$ cat config.mk
export PLATFORM = ihp-sg13g2
export DESIGN_NAME = multi_delay_timer
export DESIGN_NICKNAME = d
export VERILOG_FILES = /design/src/rtl/multi_delay_timer.sv
export SDC_FILE = /design/constraint.sdc
export NUM_CORES = 1
export LEC_CHECK = 0
export BUFFER_PORTS_ARGS = -buffer_cell sg13g2_buf_2
export CAP_MARGIN = 30
export CELL_PAD_IN_SITES_DETAIL_PLACEMENT = 0
export CELL_PAD_IN_SITES_GLOBAL_PLACEMENT = 1
export CORE_AREA = 18 18 197 235
export DETAILED_ROUTE_END_ITERATION = 7
export DIE_AREA = 0 0 215 253
export PLACE_DENSITY_LB_ADDON = 0.1
export SLEW_MARGIN = 20
export SYNTH_ARGS = -nofsm -noshare
export SYNTH_HDL_FRONTEND = slang
export SYNTH_SLANG_ARGS = --single-unit
$ cat constraint.sdc
create_clock -name clock -period 2 [get_ports clock]
set_clock_uncertainty 0.05 [all_clocks]
set_input_delay 0.4 -clock clock [delete_from_list [all_inputs] [get_ports clock]]
set_output_delay 0.4 -clock clock [all_outputs]
set_load 0.02 [all_outputs]
$ cat src/rtl/multi_delay_timer.sv
// Purpose: CHANNELS independent ms delay timers (one-shot or periodic) with sticky done and done_pulse.
// Latency: start at edge N -> busy from N, expiry registered at N + max(dur,1)*TICKS_PER_MS.
// Backpressure: none; start/cancel are level-sampled strobes, start > cancel > counting per channel.
module multi_delay_timer #(
    parameter int TICKS_PER_MS = 250000,
    parameter int CHANNELS     = 4,
    parameter int DUR_WIDTH    = 11
) (
    input  logic                          clock,
    input  logic                          reset,
    input  logic [CHANNELS-1:0]           start,
    input  logic [CHANNELS-1:0]           cancel,
    input  logic [CHANNELS-1:0]           periodic,
    input  logic [CHANNELS*DUR_WIDTH-1:0] duration,
    output logic [CHANNELS-1:0]           busy,
    output logic [CHANNELS-1:0]           done,
    output logic [CHANNELS-1:0]           done_pulse
);

    // A single-cycle tick still needs a 1-bit counter so the reload path stays uniform.
    localparam int TICK_W = (TICKS_PER_MS > 1) ? $clog2(TICKS_PER_MS) : 1;
    localparam logic [TICK_W-1:0]    TICK_LOAD = TICK_W'(TICKS_PER_MS - 1);
    localparam logic [TICK_W-1:0]    TICK_ONE  = TICK_W'(1);
    localparam logic [DUR_WIDTH-1:0] DUR_ONE   = DUR_WIDTH'(1);

    typedef enum logic [1:0] {
        ST_IDLE    = 2'd0,
        ST_RUN     = 2'd1,
        ST_EXPIRED = 2'd2
    } state_t;

    genvar g;
    generate
        for (g = 0; g < CHANNELS; g++) begin : g_chan
            state_t                state_q, state_d;
            logic [TICK_W-1:0]     tick_q, tick_d;
            logic [DUR_WIDTH-1:0]  ms_q, ms_d;
            logic [DUR_WIDTH-1:0]  dur_q, dur_d;
            logic [DUR_WIDTH-1:0]  dur_in;
            logic                  mode_q, mode_d;
            logic                  done_q, done_d;
            logic                  pulse_q, pulse_d;

            assign dur_in = duration[g*DUR_WIDTH +: DUR_WIDTH];

            // Next-state and counter update: start beats cancel beats counting.
            always_comb begin
                state_d = state_q;
                tick_d  = tick_q;
                ms_d    = ms_q;
                dur_d   = dur_q;
                mode_d  = mode_q;
                done_d  = done_q;
                pulse_d = 1'b0;

                if (start[g]) begin
                    // Zero duration is promoted to 1 ms so the channel always counts.
                    dur_d   = (dur_in == '0) ? DUR_ONE : dur_in;
                    mode_d  = periodic[g];
                    tick_d  = TICK_LOAD;
                    ms_d    = dur_d - DUR_ONE;
                    done_d  = 1'b0;
                    state_d = ST_RUN;
                end else if (cancel[g]) begin
                    if (state_q != ST_IDLE) begin
                        state_d = ST_IDLE;
                        done_d  = 1'b0;
                    end
                end else begin
                    case (state_q)
                        ST_RUN: begin
                            if (tick_q != '0) begin
                                tick_d = tick_q - TICK_ONE;
                            end else if (ms_q != '0) begin
                                ms_d   = ms_q - DUR_ONE;
                                tick_d = TICK_LOAD;
                            end else begin
                                done_d  = 1'b1;
                                pulse_d = 1'b1;
                                if (mode_q) begin
                                    // Reload on the expiry edge itself keeps the period exact.
                                    tick_d = TICK_LOAD;
                                    ms_d   = dur_q - DUR_ONE;
                                end else begin
                                    state_d = ST_EXPIRED;
                                end
                            end
                        end
                        default: begin
                        end
                    endcase
                end
            end

            // Channel state register with synchronous reset.
            always_ff @(posedge clock) begin
                if (reset) begin
                    state_q <= ST_IDLE;
                    tick_q  <= '0;
                    ms_q    <= '0;
                    dur_q   <= '0;
                    mode_q  <= 1'b0;
                    done_q  <= 1'b0;
                    pulse_q <= 1'b0;
                end else begin
                    state_q <= state_d;
                    tick_q  <= tick_d;
                    ms_q    <= ms_d;
                    dur_q   <= dur_d;
                    mode_q  <= mode_d;
                    done_q  <= done_d;
                    pulse_q <= pulse_d;
                end
            end

            assign busy[g]       = (state_q == ST_RUN);
            assign done[g]       = done_q;
            assign done_pulse[g] = pulse_q;
        end
    endgenerate

endmodule

==> impl_metrics.xml, run 1 <==
<?xml version="1.0" encoding="UTF-8"?>
<metrics>
  <group name="die">
    <metric name="die_h" unit="um">253</metric>
    <metric name="fp.dieW" unit="um">215</metric>
    <metric name="floorplan.die_area" unit="um^2">54400</metric>
    <metric name="placeable_core_region" unit="um^2">38500</metric>
    <metric name="tap_cell_instance_count" unit="">0</metric>
    <metric name="floorplan.initialDensity" unit="">0.479</metric>
    <metric name="core.rowCount" unit="">57</metric>
    <metric name="pin_count" unit="">70</metric>
  </group>
  <group name="drt">
    <metric name="metal2_length" unit="mm">18.6</metric>
    <metric name="post-route-drc-count" unit="">0</metric>
    <metric name="final_wirelength" unit="mm">32.5</metric>
    <metric name="routed-via-count" unit="">8622</metric>
    <metric name="wl_metal4" unit="um">400</metric>
    <metric name="metal3_length" unit="mm">13.5</metric>
    <metric name="drt-vias-per-instance" unit="">5.79</metric>
    <metric name="drt_first_pass_iters" unit="">5</metric>
    <metric name="antenna_violating_nets_post_route" unit="">0</metric>
    <metric name="drt_first_iter_violations" unit="">409</metric>
    <metric name="routed_wire_length_per_instance" unit="um">21.8</metric>
  </group>
  <group name="power_and_ir_drop">
    <metric name="p_int" unit="mW">7.79</metric>
    <metric name="power_frac_seq" unit="">0.545</metric>
    <metric name="power.combinational.fraction" unit="">0.082</metric>
    <metric name="clkPwrFrac" unit="">0.372</metric>
    <metric name="cellPowerDensity" unit="nW/um^2">437</metric>
    <metric name="cellLeakagePower" unit="nW">1130</metric>
    <metric name="power.ir.vdd_worst" unit="mV">9.72</metric>
    <metric name="power_switching" unit="mW">1.73</metric>
    <metric name="finalPower" unit="mW">9.52</metric>
    <metric name="switching_share" unit="">0.182</metric>
  </group>
  <group name="setup_path">
    <metric name="setup.reg_to_reg.worst_slack" unit="ns">0.22</metric>
    <metric name="r2r.worst_path.cells" unit="">7</metric>
    <metric name="timing_worst_setup_path_type" unit="">reg2reg</metric>
    <metric name="critical_path.cell_chain" unit="">nor4_1 -&gt; nand3b_1 -&gt; nor3_1 -&gt; buf_1 -&gt; buf_1 -&gt; a21oi_2 -&gt; a221oi_1</metric>
    <metric name="worst-path-max-fanout" unit="">6</metric>
    <metric name="r2r_start" unit="">g_chan[1].tick_q[0]</metric>
    <metric name="worst_setup_path_end_kind" unit="">flip-flop</metric>
    <metric name="worst_r2r_endpoint" unit="">g_chan[1].ms_q[8]</metric>
    <metric name="worstPathBufferInverterCount" unit="">2</metric>
    <metric name="cell_seen_most_often_among_critical_path_stages" unit="">sg13g2_buf_1</metric>
    <metric name="timing.critical_path.slowest_stage_cell" unit="">sg13g2_nor4_1</metric>
    <metric name="critical_path.startpoint_type" unit="">flip-flop</metric>
    <metric name="timing.critical_path.slowest_cell_delay" unit="ns">0.29</metric>
    <metric name="critical_path_required" unit="ns">2.17</metric>
    <metric name="worst-endpoint-arrival" unit="ns">1.95</metric>
    <metric name="worst_path_top_cell_family_by_delay" unit="">simple AND/OR/NAND/NOR gates</metric>
  </group>
  <group name="synthesis">
    <metric name="synthesis.instances" unit="">1183</metric>
    <metric name="synthTopCellsByArea" unit="">sg13g2_dfrbpq_1 (48%), sg13g2_a21oi_1 (7.9%), sg13g2_nor2_1 (4.8%), sg13g2_o21ai_1 (4.2%), sg13g2_nand2_1 (3.8%)</metric>
    <metric name="synth_common_cells" unit="">sg13g2_dfrbpq_1 (180), sg13g2_a21oi_1 (160), sg13g2_nor2_1 (122), sg13g2_nand2_1 (96), sg13g2_o21ai_1 (86)</metric>
    <metric name="yosys.cell_count.top_type" unit="">sg13g2_dfrbpq_1</metric>
    <metric name="synth.lib_cells_used.distinct" unit="">37</metric>
    <metric name="syn-mean-instance-area" unit="um^2">15.6</metric>
    <metric name="synth_top_flop_cell" unit="">sg13g2_dfrbpq_1</metric>
    <metric name="yosys.area.top_type_share" unit="">0.478</metric>
    <metric name="synth_seq_cells" unit="">180</metric>
    <metric name="synthesis.yosys.warnings" unit="">1</metric>
    <metric name="synthesis.area" unit="um^2">18400</metric>
    <metric name="cell_type_with_the_highest_aggregate_area_in_the_netlist" unit="">sg13g2_dfrbpq_1</metric>
    <metric name="synth_sequential_area_ratio" unit="">0.478</metric>
  </group>
  <group name="status">
    <metric name="failed_checks" unit="">fanout limit</metric>
    <metric name="run_status" unit="">finished with violations</metric>
  </group>
  <group name="placement">
    <metric name="dpl_cell_area" unit="um^2">20200</metric>
    <metric name="placed_cell_count" unit="">1429</metric>
    <metric name="post-place-ws" unit="ns">0.168</metric>
    <metric name="dp_wirelength" unit="mm">25.2</metric>
    <metric name="routabilityCongestion" unit="">0.508</metric>
    <metric name="port-buffer-count" unit="">69</metric>
  </group>
  <group name="clock_tree">
    <metric name="cts_tree" unit="">built</metric>
    <metric name="cts_buffers" unit="">49</metric>
    <metric name="root_buffer" unit="">sg13g2_buf_8</metric>
    <metric name="clock_sink_count" unit="">180</metric>
    <metric name="cts.repair_timing.setup_buffer_count" unit="">0</metric>
    <metric name="insertion_delay" unit="ns">0.37</metric>
    <metric name="cts.hold.buffers_added" unit="">0</metric>
    <metric name="clock_path_buffers" unit="">3</metric>
    <metric name="cts.clk_slew.worst_paths" unit="ns">0.03</metric>
    <metric name="post_cts_resize_count" unit="">0</metric>
    <metric name="h-tree-depth" unit="">5</metric>
  </group>
  <group name="timing">
    <metric name="fanout_violations" unit="">1</metric>
    <metric name="final-hold-violation-count" unit="">0</metric>
    <metric name="tightest_pin_transition" unit="ns">0.377</metric>
    <metric name="drv_slew" unit="">0</metric>
    <metric name="final.setup.worst_slack" unit="ns">0.222</metric>
    <metric name="tns" unit="ns">0</metric>
    <metric name="period_share" unit="">0.889</metric>
    <metric name="clock.fmax" unit="MHz">562</metric>
    <metric name="maxSlewHeadroom" unit="">0.850</metric>
    <metric name="setup_violations_final" unit="">0</metric>
    <metric name="fin_crit" unit="ns">1.78</metric>
    <metric name="holdWs" unit="ns">0.115</metric>
    <metric name="rsz0062_at_grt" unit="">false</metric>
  </group>
  <group name="cells_and_area">
    <metric name="multi_input_combinational_cell_area" unit="um^2">8620</metric>
    <metric name="finished_core_util" unit="">0.566</metric>
    <metric name="fillerInstances" unit="">2199</metric>
    <metric name="final_area" unit="um^2">21800</metric>
    <metric name="layout-area-overhead-vs-synth" unit="%">18.2</metric>
    <metric name="layout-drive-gt1-share" unit="">0.0980</metric>
    <metric name="final_nets" unit="">1538</metric>
    <metric name="antenna_cells_inserted" unit="">0</metric>
    <metric name="layout.area.seq" unit="um^2">8820</metric>
    <metric name="final-instance-count-excl-fill" unit="">1490</metric>
  </group>
  <group name="worst_hold_path">
    <metric name="holdCritPathClass" unit="">in2reg</metric>
    <metric name="timing.hold.worst_path_depth" unit="">2</metric>
    <metric name="holdPathEnd" unit="">g_chan[3].state_q[1]</metric>
    <metric name="worst_hold_startpoint" unit="">cancel[3]</metric>
  </group>
  <group name="job">
    <metric name="maxCapViolCount" unit="">0</metric>
  </group>
  <group name="global_route">
    <metric name="initial_antenna_violation_count" unit="">0</metric>
    <metric name="grt_use_total" unit="">0.0816</metric>
    <metric name="largest_net_degree_at_the_start_of_global_routing" unit="">17</metric>
    <metric name="grt_pass1_vias" unit="">8863</metric>
    <metric name="global_route_wire_length_before_repair" unit="mm">54.2</metric>
    <metric name="globalRouteOverflowTotal" unit="">0</metric>
  </group>
</metrics>
-- layer usage --
metal	up-vias	part of all wire	track usage
Metal1	4671	-	-
Metal2	3853	0.57	0.211
Metal3	98	0.42	0.123
Metal4	0	0.012	0
Metal5	-	0	0
-- power by group through the flow --
stage	Sequential [mW]	Combinational, mW	Clock, mW
after floorplan	5.19	0.592	0
after global placement	5.23	0.772	0
after detailed placement	5.23	0.777	0
after CTS	5.19	0.782	3.61
after global routing	5.21	0.887	3.76
final	5.20	0.786	3.54
-- layout make-up --
class,instances,share of cell area
sequential,180,0.405
multi-input combinational,879,0.396
clock buffer,49,0.0690
timing repair buffer,162,0.0608
tie,180,0.0600
inverter,28,0.00699
clock inverter,12,0.00300
-- state kept, by name, summed over array words and instances (netlist names) --
| signal | count |
|---|---|
| g_chan.state_q | 8 |
| g_chan.ms_q | 44 |
| g_chan.pulse_q | 4 |
| g_chan.mode_q | 4 |
| g_chan.dur_q | 44 |
| g_chan.done_q | 4 |
| g_chan.tick_q | 72 |
-- how the worst max path moves through the flow --
stage                     cells after the start                start  slack (ns)                  to
after floorplan                               9             start[1]        0.35   g_chan[1].ms_q[8]
after global placement                        9             start[2]        0.18  g_chan[2].ms_q[10]
after detailed placement                      9             start[2]        0.17  g_chan[2].ms_q[10]
after CTS                                     7  g_chan[1].tick_q[0]        0.22   g_chan[1].ms_q[8]
after global routing                          7  g_chan[1].tick_q[0]        0.03   g_chan[1].ms_q[8]
final                                         7  g_chan[1].tick_q[0]        0.22   g_chan[1].ms_q[8]
-- layout by cell type (no fill, tap or decap) --
cell type / n
sg13g2_a21o_1: 11
sg13g2_a21oi_1: 160
sg13g2_a21oi_2: 1
sg13g2_a221oi_1: 14
sg13g2_a22oi_1: 12
sg13g2_and2_1: 31
sg13g2_and3_1: 4
sg13g2_buf_1: 86
sg13g2_buf_16: 16
sg13g2_buf_2: 74
sg13g2_buf_4: 2
sg13g2_buf_8: 33
sg13g2_dfrbpq_1: 180
sg13g2_inv_1: 40
sg13g2_mux2_1: 6
sg13g2_nand2_1: 96
sg13g2_nand2_2: 1
sg13g2_nand2b_1: 31
sg13g2_nand3_1: 19
sg13g2_nand3b_1: 11
sg13g2_nand4_1: 26
sg13g2_nor2_1: 122
sg13g2_nor2_2: 1
sg13g2_nor2b_1: 40
sg13g2_nor2b_2: 1
sg13g2_nor3_1: 52
sg13g2_nor3_2: 2
sg13g2_nor4_1: 31
sg13g2_nor4_2: 12
sg13g2_o21ai_1: 86
sg13g2_or2_1: 10
sg13g2_or2_2: 2
sg13g2_or3_1: 12
sg13g2_or4_1: 18
sg13g2_or4_2: 1
sg13g2_tiehi: 180
sg13g2_xnor2_1: 42
sg13g2_xor2_1: 24
-- logic make-up after synthesis --
| logic type | synth area share |
|---|---|
| other cells | 0.000394 |
| buf+inv | 0.0535 |
| xor+xnor | 0.0520 |
| flops | 0.478 |
| simple gates | 0.262 |
| mux | 0.00591 |
| compound gates | 0.148 |
Note: power is estimated with default switching activity, not from simulation.
==> run 2, diff against run 1 <==
==> config.mk (replaced) <==
export PLATFORM = ihp-sg13g2
export DESIGN_NAME = multi_delay_timer
export DESIGN_NICKNAME = d
export VERILOG_FILES = /design/src/rtl/multi_delay_timer.sv
export SDC_FILE = /design/constraint.sdc
export NUM_CORES = 1
export LEC_CHECK = 0
export CAP_MARGIN = 30
export CORE_AREA = 18 18 195 233
export DETAILED_ROUTE_END_ITERATION = 7
export DIE_AREA = 0 0 213 251
export DONT_BUFFER_PORTS = 1
export PLACE_DENSITY = 0.67
export SLEW_MARGIN = 20
export SYNTH_ARGS = -nofsm -noshare
export SYNTH_HDL_FRONTEND = slang
export SYNTH_SLANG_ARGS = --single-unit
==> impl_metrics.xml, run 2 (synthesis gave the netlist of run 1 again) <==
<?xml version="1.0" encoding="UTF-8"?>
<metrics>
  <group name="worst_hold_path">
    <metric name="holdCritPathClass" unit="">in2reg</metric>
    <metric name="worst_hold_startpoint" unit="">reset</metric>
    <metric name="holdPathEnd" unit="">g_chan[2].mode_q</metric>
    <metric name="timing.hold.worst_path_depth" unit="">1</metric>
  </group>
  <group name="job">
    <metric name="maxCapViolCount" unit="">0</metric>
  </group>
  <group name="cells_and_area">
    <metric name="final_nets" unit="">1431</metric>
    <metric name="layout_common_cells" unit="">sg13g2_dfrbpq_1 (180), sg13g2_tiehi (180), sg13g2_a21oi_1 (160)</metric>
    <metric name="antenna_cells_inserted" unit="">0</metric>
    <metric name="regMostFlops" unit="">g_chan.tick_q</metric>
    <metric name="layout-area-overhead-vs-synth" unit="%">13.5</metric>
    <metric name="layout-drive-gt1-share" unit="">0.0535</metric>
    <metric name="final-instance-count-excl-fill" unit="">1383</metric>
    <metric name="largest_register_ff_count" unit="">72</metric>
    <metric name="layout_top_registers" unit="">g_chan.tick_q (72), g_chan.dur_q (44), g_chan.ms_q (44)</metric>
  </group>
  <group name="die">
    <metric name="placeable_core_region" unit="um^2">37400</metric>
    <metric name="floorplan.initialDensity" unit="">0.493</metric>
    <metric name="pin_count" unit="">70</metric>
    <metric name="tap_cell_instance_count" unit="">0</metric>
    <metric name="fp.dieW" unit="um">213</metric>
    <metric name="floorplan.die_area" unit="um^2">53500</metric>
    <metric name="die_h" unit="um">251</metric>
    <metric name="core.rowCount" unit="">56</metric>
  </group>
  <group name="timing">
    <metric name="drv_slew" unit="">0</metric>
    <metric name="rsz0062_at_grt" unit="">false</metric>
    <metric name="period_share" unit="">0.912</metric>
    <metric name="clock.fmax" unit="MHz">548</metric>
    <metric name="holdWs" unit="ns">0.0382</metric>
    <metric name="fin_crit" unit="ns">1.82</metric>
    <metric name="maxSlewHeadroom" unit="">0.840</metric>
    <metric name="tightest_pin_transition" unit="ns">0.401</metric>
    <metric name="fanout_violations" unit="">1</metric>
    <metric name="final-hold-violation-count" unit="">0</metric>
    <metric name="tns" unit="ns">0</metric>
    <metric name="setup_violations_final" unit="">0</metric>
  </group>
  <group name="global_route">
    <metric name="global_routing_metal4_resource_utilization" unit="">0.000249</metric>
    <metric name="grt_use_total" unit="">0.0793</metric>
    <metric name="grt_pass1_vias" unit="">8398</metric>
    <metric name="globalRouteOverflowTotal" unit="">0</metric>
    <metric name="largest_net_degree_at_the_start_of_global_routing" unit="">106</metric>
    <metric name="grt_util_metal2" unit="">0.208</metric>
    <metric name="grt-busiest-layer" unit="">Metal2</metric>
    <metric name="initial_antenna_violation_count" unit="">0</metric>
    <metric name="global_route_wire_length_before_repair" unit="mm">51.5</metric>
    <metric name="grt_metal3_usage" unit="">0.119</metric>
  </group>
  <group name="placement">
    <metric name="port-buffer-count" unit="">0</metric>
    <metric name="dp_wirelength" unit="mm">22.6</metric>
    <metric name="routabilityCongestion" unit="">0.513</metric>
    <metric name="placed_cell_count" unit="">1319</metric>
  </group>
  <group name="setup_path">
    <metric name="r2r_start" unit="">g_chan[0].tick_q[12]</metric>
    <metric name="worst-path-max-fanout" unit="">8</metric>
    <metric name="timing.critical_path.slowest_stage_cell" unit="">sg13g2_nor4_1</metric>
    <metric name="worst-endpoint-arrival" unit="ns">2.01</metric>
    <metric name="timing_worst_setup_path_type" unit="">reg2reg</metric>
    <metric name="critical_path.startpoint_type" unit="">flip-flop</metric>
    <metric name="critical_path_required" unit="ns">2.18</metric>
    <metric name="worst_r2r_endpoint" unit="">g_chan[0].ms_q[7]</metric>
    <metric name="setup.reg_to_reg.worst_slack" unit="ns">0.18</metric>
    <metric name="worst_setup_path_end_kind" unit="">flip-flop</metric>
    <metric name="r2r.worst_path.cells" unit="">7</metric>
    <metric name="timing.critical_path.slowest_cell_delay" unit="ns">0.31</metric>
    <metric name="critical_path.cell_chain" unit="">nor4_1 -&gt; nand3b_1 -&gt; nor3_1 -&gt; a21o_1 -&gt; buf_1 -&gt; and2_1 -&gt; a221oi_1</metric>
  </group>
  <group name="drt">
    <metric name="drt_first_pass_iters" unit="">5</metric>
    <metric name="drt-vias-per-instance" unit="">5.98</metric>
    <metric name="routed-via-count" unit="">8276</metric>
    <metric name="drt_first_iter_violations" unit="">414</metric>
    <metric name="antenna_violating_nets_post_route" unit="">0</metric>
    <metric name="final_wirelength" unit="mm">31.0</metric>
    <metric name="post-route-drc-count" unit="">0</metric>
    <metric name="routed_wire_length_per_instance" unit="um">22.4</metric>
  </group>
  <group name="clock_tree">
    <metric name="cts_buffers" unit="">49</metric>
    <metric name="post_cts_resize_count" unit="">0</metric>
    <metric name="cts.clk_slew.worst_paths" unit="ns">0.03</metric>
    <metric name="root_buffer" unit="">sg13g2_buf_8</metric>
    <metric name="h-tree-depth" unit="">5</metric>
    <metric name="cts.repair_timing.setup_buffer_count" unit="">0</metric>
    <metric name="cts.hold.buffers_added" unit="">0</metric>
    <metric name="clock_sink_count" unit="">180</metric>
    <metric name="clock_path_buffers" unit="">3</metric>
    <metric name="cts_tree" unit="">built</metric>
    <metric name="insertion_delay" unit="ns">0.37</metric>
  </group>
  <group name="power_and_ir_drop">
    <metric name="cellLeakagePower" unit="nW">1120</metric>
    <metric name="power.ir.vdd_worst" unit="mV">10.3</metric>
    <metric name="cellPowerDensity" unit="nW/um^2">450</metric>
    <metric name="finalPower" unit="mW">9.41</metric>
  </group>
  <group name="status">
    <metric name="failed_checks" unit="">fanout limit</metric>
    <metric name="run_status" unit="">finished with violations</metric>
  </group>
</metrics>
run 2: worst max path at each step:
stage | start | end
after floorplan | start[1] | g_chan[1].ms_q[8]
after CTS | g_chan[0].tick_q[12] | g_chan[0].ms_q[7]
after global routing | g_chan[0].tick_q[12] | g_chan[0].ms_q[7]
final | g_chan[0].tick_q[12] | g_chan[0].ms_q[7]
after detailed placement | g_chan[2].tick_q[0] | g_chan[2].tick_q[17]
after global placement | g_chan[2].tick_q[0] | g_chan[2].tick_q[17]
run 2: worst max-delay path: cells and delay by family (launching register included):
kind	cells	cell delay [ns]
and+or+nand+nor	4	0.93
AOI/OAI and AO/OA	2	0.33
DFF	1	0.19
buffers and inverters	1	0.19
run 2: final cells by class:
| cell class | count | area, um^2 |
|---|---|---|
| timing repair buffer | 55 | 463 |
| clock buffer | 49 | 1500 |
| sequential | 180 | 8820 |
| fill | 2113 | 16500 |
| multi-input combinational | 879 | 8620 |
| inverter | 28 | 152 |
| tie | 180 | 1310 |
| clock inverter | 12 | 65.3 |
run 2: metrics by stage:
stage	area (um^2)	setup slack (ns)	utilization
after CTS	20900	0.157	0.558
after global placement	19300	0.244	0.516
after global routing	20900	0.0457	0.560
after floorplan	19700	0.347	-
after detailed placement	19300	0.217	0.516
final	20900	0.177	0.560
run 2: where the power goes:
part	switching [mW]	total (mW)	internal (mW)
Clock	1.16	3.55	2.39
Sequential	0.103	5.19	5.09
Combinational	0.401	0.675	0.273
run 2: per-layer routing:
layer,wire [um],share of wire
Metal5,0,0
Metal4,477,0.015
Metal3,12900,0.42
Metal2,17600,0.57
==> run 3, diff against run 2 <==
--- a/config.mk
+++ b/config.mk
@@ -6,11 +6,11 @@
 export NUM_CORES = 1
 export LEC_CHECK = 0
 export CAP_MARGIN = 30
-export CORE_AREA = 18 18 195 233
+export CORE_AREA = 18 18 180 215
 export DETAILED_ROUTE_END_ITERATION = 7
-export DIE_AREA = 0 0 213 251
+export DIE_AREA = 0 0 198 233
 export DONT_BUFFER_PORTS = 1
-export PLACE_DENSITY = 0.67
+export PLACE_DENSITY = 0.78
 export SLEW_MARGIN = 20
 export SYNTH_ARGS = -nofsm -noshare
 export SYNTH_HDL_FRONTEND = slang
==> impl_metrics.xml, run 3 (synthesis gave the netlist of run 1 again) <==
<?xml version="1.0" encoding="UTF-8"?>
<metrics>
  <group name="power_and_ir_drop">
    <metric name="cellPowerDensity" unit="nW/um^2">451</metric>
    <metric name="power.combinational.fraction" unit="">0.070</metric>
    <metric name="power.ir.vdd_worst" unit="mV">9.75</metric>
    <metric name="clkPwrFrac" unit="">0.376</metric>
    <metric name="cellLeakagePower" unit="nW">756</metric>
    <metric name="power_frac_seq" unit="">0.553</metric>
    <metric name="p_int" unit="mW">7.74</metric>
    <metric name="switching_share" unit="">0.175</metric>
    <metric name="power_switching" unit="mW">1.65</metric>
  </group>
  <group name="cells_and_area">
    <metric name="largest_register_ff_count" unit="">72</metric>
    <metric name="antenna_cells_inserted" unit="">0</metric>
    <metric name="layout-area-overhead-vs-synth" unit="%">12.9</metric>
    <metric name="layout_common_cells" unit="">sg13g2_dfrbpq_1 (180), sg13g2_tiehi (180), sg13g2_a21oi_1 (160)</metric>
    <metric name="regMostFlops" unit="">g_chan.tick_q</metric>
    <metric name="final_nets" unit="">1422</metric>
    <metric name="layout_top_registers" unit="">g_chan.tick_q (72), g_chan.dur_q (44), g_chan.ms_q (44)</metric>
    <metric name="layout-drive-gt1-share" unit="">0.0517</metric>
    <metric name="final_area" unit="um^2">20800</metric>
  </group>
  <group name="setup_path">
    <metric name="critical_path.startpoint_type" unit="">flip-flop</metric>
    <metric name="timing_worst_setup_path_type" unit="">reg2reg</metric>
    <metric name="worst_setup_path_end_kind" unit="">flip-flop</metric>
    <metric name="setup.reg_to_reg.worst_slack" unit="ns">0.22</metric>
    <metric name="worst_setup_path_startpoint" unit="">g_chan[2].tick_q[0]</metric>
    <metric name="worst-path-max-fanout" unit="">6</metric>
    <metric name="r2r.worst_path.cells" unit="">7</metric>
    <metric name="worst_r2r_endpoint" unit="">g_chan[2].tick_q[17]</metric>
    <metric name="worst-endpoint-arrival" unit="ns">1.98</metric>
    <metric name="critical_path_required" unit="ns">2.20</metric>
    <metric name="critical_path.endpoint" unit="">g_chan[2].tick_q[17]</metric>
    <metric name="r2r_start" unit="">g_chan[2].tick_q[0]</metric>
  </group>
  <group name="clock_tree">
    <metric name="cts_tree" unit="">built</metric>
    <metric name="post_cts_resize_count" unit="">0</metric>
    <metric name="clock_sink_count" unit="">180</metric>
    <metric name="cts_buffers" unit="">49</metric>
    <metric name="cts.hold.buffers_added" unit="">0</metric>
    <metric name="h-tree-depth" unit="">5</metric>
    <metric name="clock_path_buffers" unit="">3</metric>
    <metric name="cts.repair_timing.setup_buffer_count" unit="">0</metric>
    <metric name="insertion_delay" unit="ns">0.37</metric>
    <metric name="cts.clk_slew.worst_paths" unit="ns">0.03</metric>
    <metric name="root_buffer" unit="">sg13g2_buf_8</metric>
  </group>
  <group name="timing">
    <metric name="tns" unit="ns">0</metric>
    <metric name="final-hold-violation-count" unit="">0</metric>
    <metric name="tightest_pin_transition" unit="ns">0.379</metric>
    <metric name="drv_slew" unit="">0</metric>
    <metric name="setup_violations_final" unit="">0</metric>
    <metric name="rsz0062_at_grt" unit="">false</metric>
    <metric name="fanout_violations" unit="">1</metric>
    <metric name="period_share" unit="">0.892</metric>
    <metric name="fin_crit" unit="ns">1.78</metric>
    <metric name="maxSlewHeadroom" unit="">0.849</metric>
    <metric name="clock.fmax" unit="MHz">561</metric>
  </group>
  <group name="worst_hold_path">
    <metric name="worst_hold_startpoint" unit="">cancel[2]</metric>
    <metric name="timing.hold.worst_path_depth" unit="">1</metric>
    <metric name="holdCritPathClass" unit="">in2reg</metric>
  </group>
  <group name="placement">
    <metric name="dp_wirelength" unit="mm">22.0</metric>
    <metric name="routabilityCongestion" unit="">0.507</metric>
    <metric name="dpl_cell_area" unit="um^2">19200</metric>
    <metric name="port-buffer-count" unit="">0</metric>
  </group>
  <group name="drt">
    <metric name="antenna_violating_nets_post_route" unit="">0</metric>
    <metric name="metal2_length" unit="mm">17.3</metric>
    <metric name="routed_wire_length_per_instance" unit="um">22.1</metric>
    <metric name="drt_first_iter_violations" unit="">514</metric>
    <metric name="final_wirelength" unit="mm">30.3</metric>
    <metric name="drt_first_pass_iters" unit="">4</metric>
    <metric name="post-route-drc-count" unit="">0</metric>
    <metric name="wl_metal4" unit="um">743</metric>
    <metric name="routed-via-count" unit="">8313</metric>
    <metric name="metal3_length" unit="mm">12.3</metric>
    <metric name="drt-vias-per-instance" unit="">6.05</metric>
  </group>
  <group name="die">
    <metric name="tap_cell_instance_count" unit="">0</metric>
    <metric name="core.rowCount" unit="">51</metric>
    <metric name="floorplan.die_area" unit="um^2">46100</metric>
    <metric name="die_h" unit="um">233</metric>
    <metric name="floorplan.initialDensity" unit="">0.591</metric>
    <metric name="placeable_core_region" unit="um^2">31200</metric>
    <metric name="fp.dieW" unit="um">198</metric>
    <metric name="pin_count" unit="">70</metric>
  </group>
  <group name="global_route">
    <metric name="grt_pass1_vias" unit="">8283</metric>
    <metric name="grt_use_total" unit="">0.0893</metric>
    <metric name="global_route_wire_length_before_repair" unit="mm">50.5</metric>
    <metric name="initial_antenna_violation_count" unit="">0</metric>
    <metric name="largest_net_degree_at_the_start_of_global_routing" unit="">106</metric>
    <metric name="globalRouteOverflowTotal" unit="">0</metric>
  </group>
  <group name="status">
    <metric name="failed_checks" unit="">fanout limit</metric>
    <metric name="run_status" unit="">finished with violations</metric>
  </group>
  <group name="job">
    <metric name="maxCapViolCount" unit="">0</metric>
  </group>
</metrics>
==> run 3: worst max-delay path, stage by stage, from the launching register on <==
cell and delay (ns):
sg13g2_dfrbpq_1 0.21, sg13g2_nor4_1 0.22, sg13g2_nand3b_1 0.25, sg13g2_nor2_1 0.19, sg13g2_nand4_1 0.33, sg13g2_nor4_1 0.21, sg13g2_xnor2_1 0.14, sg13g2_a21oi_1 0.07
==> run 3: worst min path at each step <==
stage | end | slack [ns]
final | g_chan[2].state_q[1] | 0.04
after CTS | g_chan[2].state_q[1] | 0.01
after global placement | g_chan[3].dur_q[10] | 0.24
after global routing | g_chan[3].state_q[1] | 0.005
after detailed placement | g_chan[0].dur_q[5] | 0.24
after floorplan | g_chan[1].done_q | 0.23
==> run 3: layout make-up <==
| cell class | count | area, um^2 |
|---|---|---|
| fillers | 1520 | 10400 |
| flip-flops and latches | 180 | 8820 |
| multi-input cells | 879 | 8620 |
| clock buffers | 49 | 1500 |
| tie cells | 180 | 1310 |
| repair buffers | 46 | 336 |
| inverters | 28 | 152 |
| clock inverters | 12 | 65.3 |
==> run 3: power by group through the flow <==
stage / combinational, mW / sequential (mW) / clock [mW]
6_report: 0.662 / 5.19 / 3.53
5_1_grt: 0.749 / 5.21 / 3.75
4_1_cts: 0.652 / 5.19 / 3.59
3_5_place_dp: 0.647 / 5.23 / 0
3_3_place_gp: 0.634 / 5.22 / 0
2_1_floorplan: 0.592 / 5.19 / 0
==> run 3: per-layer routing <==
metal,vias to the layer above,share of wire,GRT usage
Metal5,-,0,0
Metal1,4432,-,-
Metal3,161,0.41,0.130
Metal4,0,0.025,0.000380
Metal2,3720,0.57,0.238
==> run 3: through the flow <==
step                      power (mW)  setup slack (ns)  instances  hold WS (ns)   util
final                           9.39             0.217       1374        0.0357  0.667
after global routing            9.71            0.0298       1374       0.00506  0.667
after CTS                       9.43             0.237       1374        0.0127  0.667
after detailed placement        5.88             0.207       1313         0.243  0.617
after global placement          5.86             0.245       1313         0.238  0.617
after floorplan                 5.79             0.347       1362         0.226      -
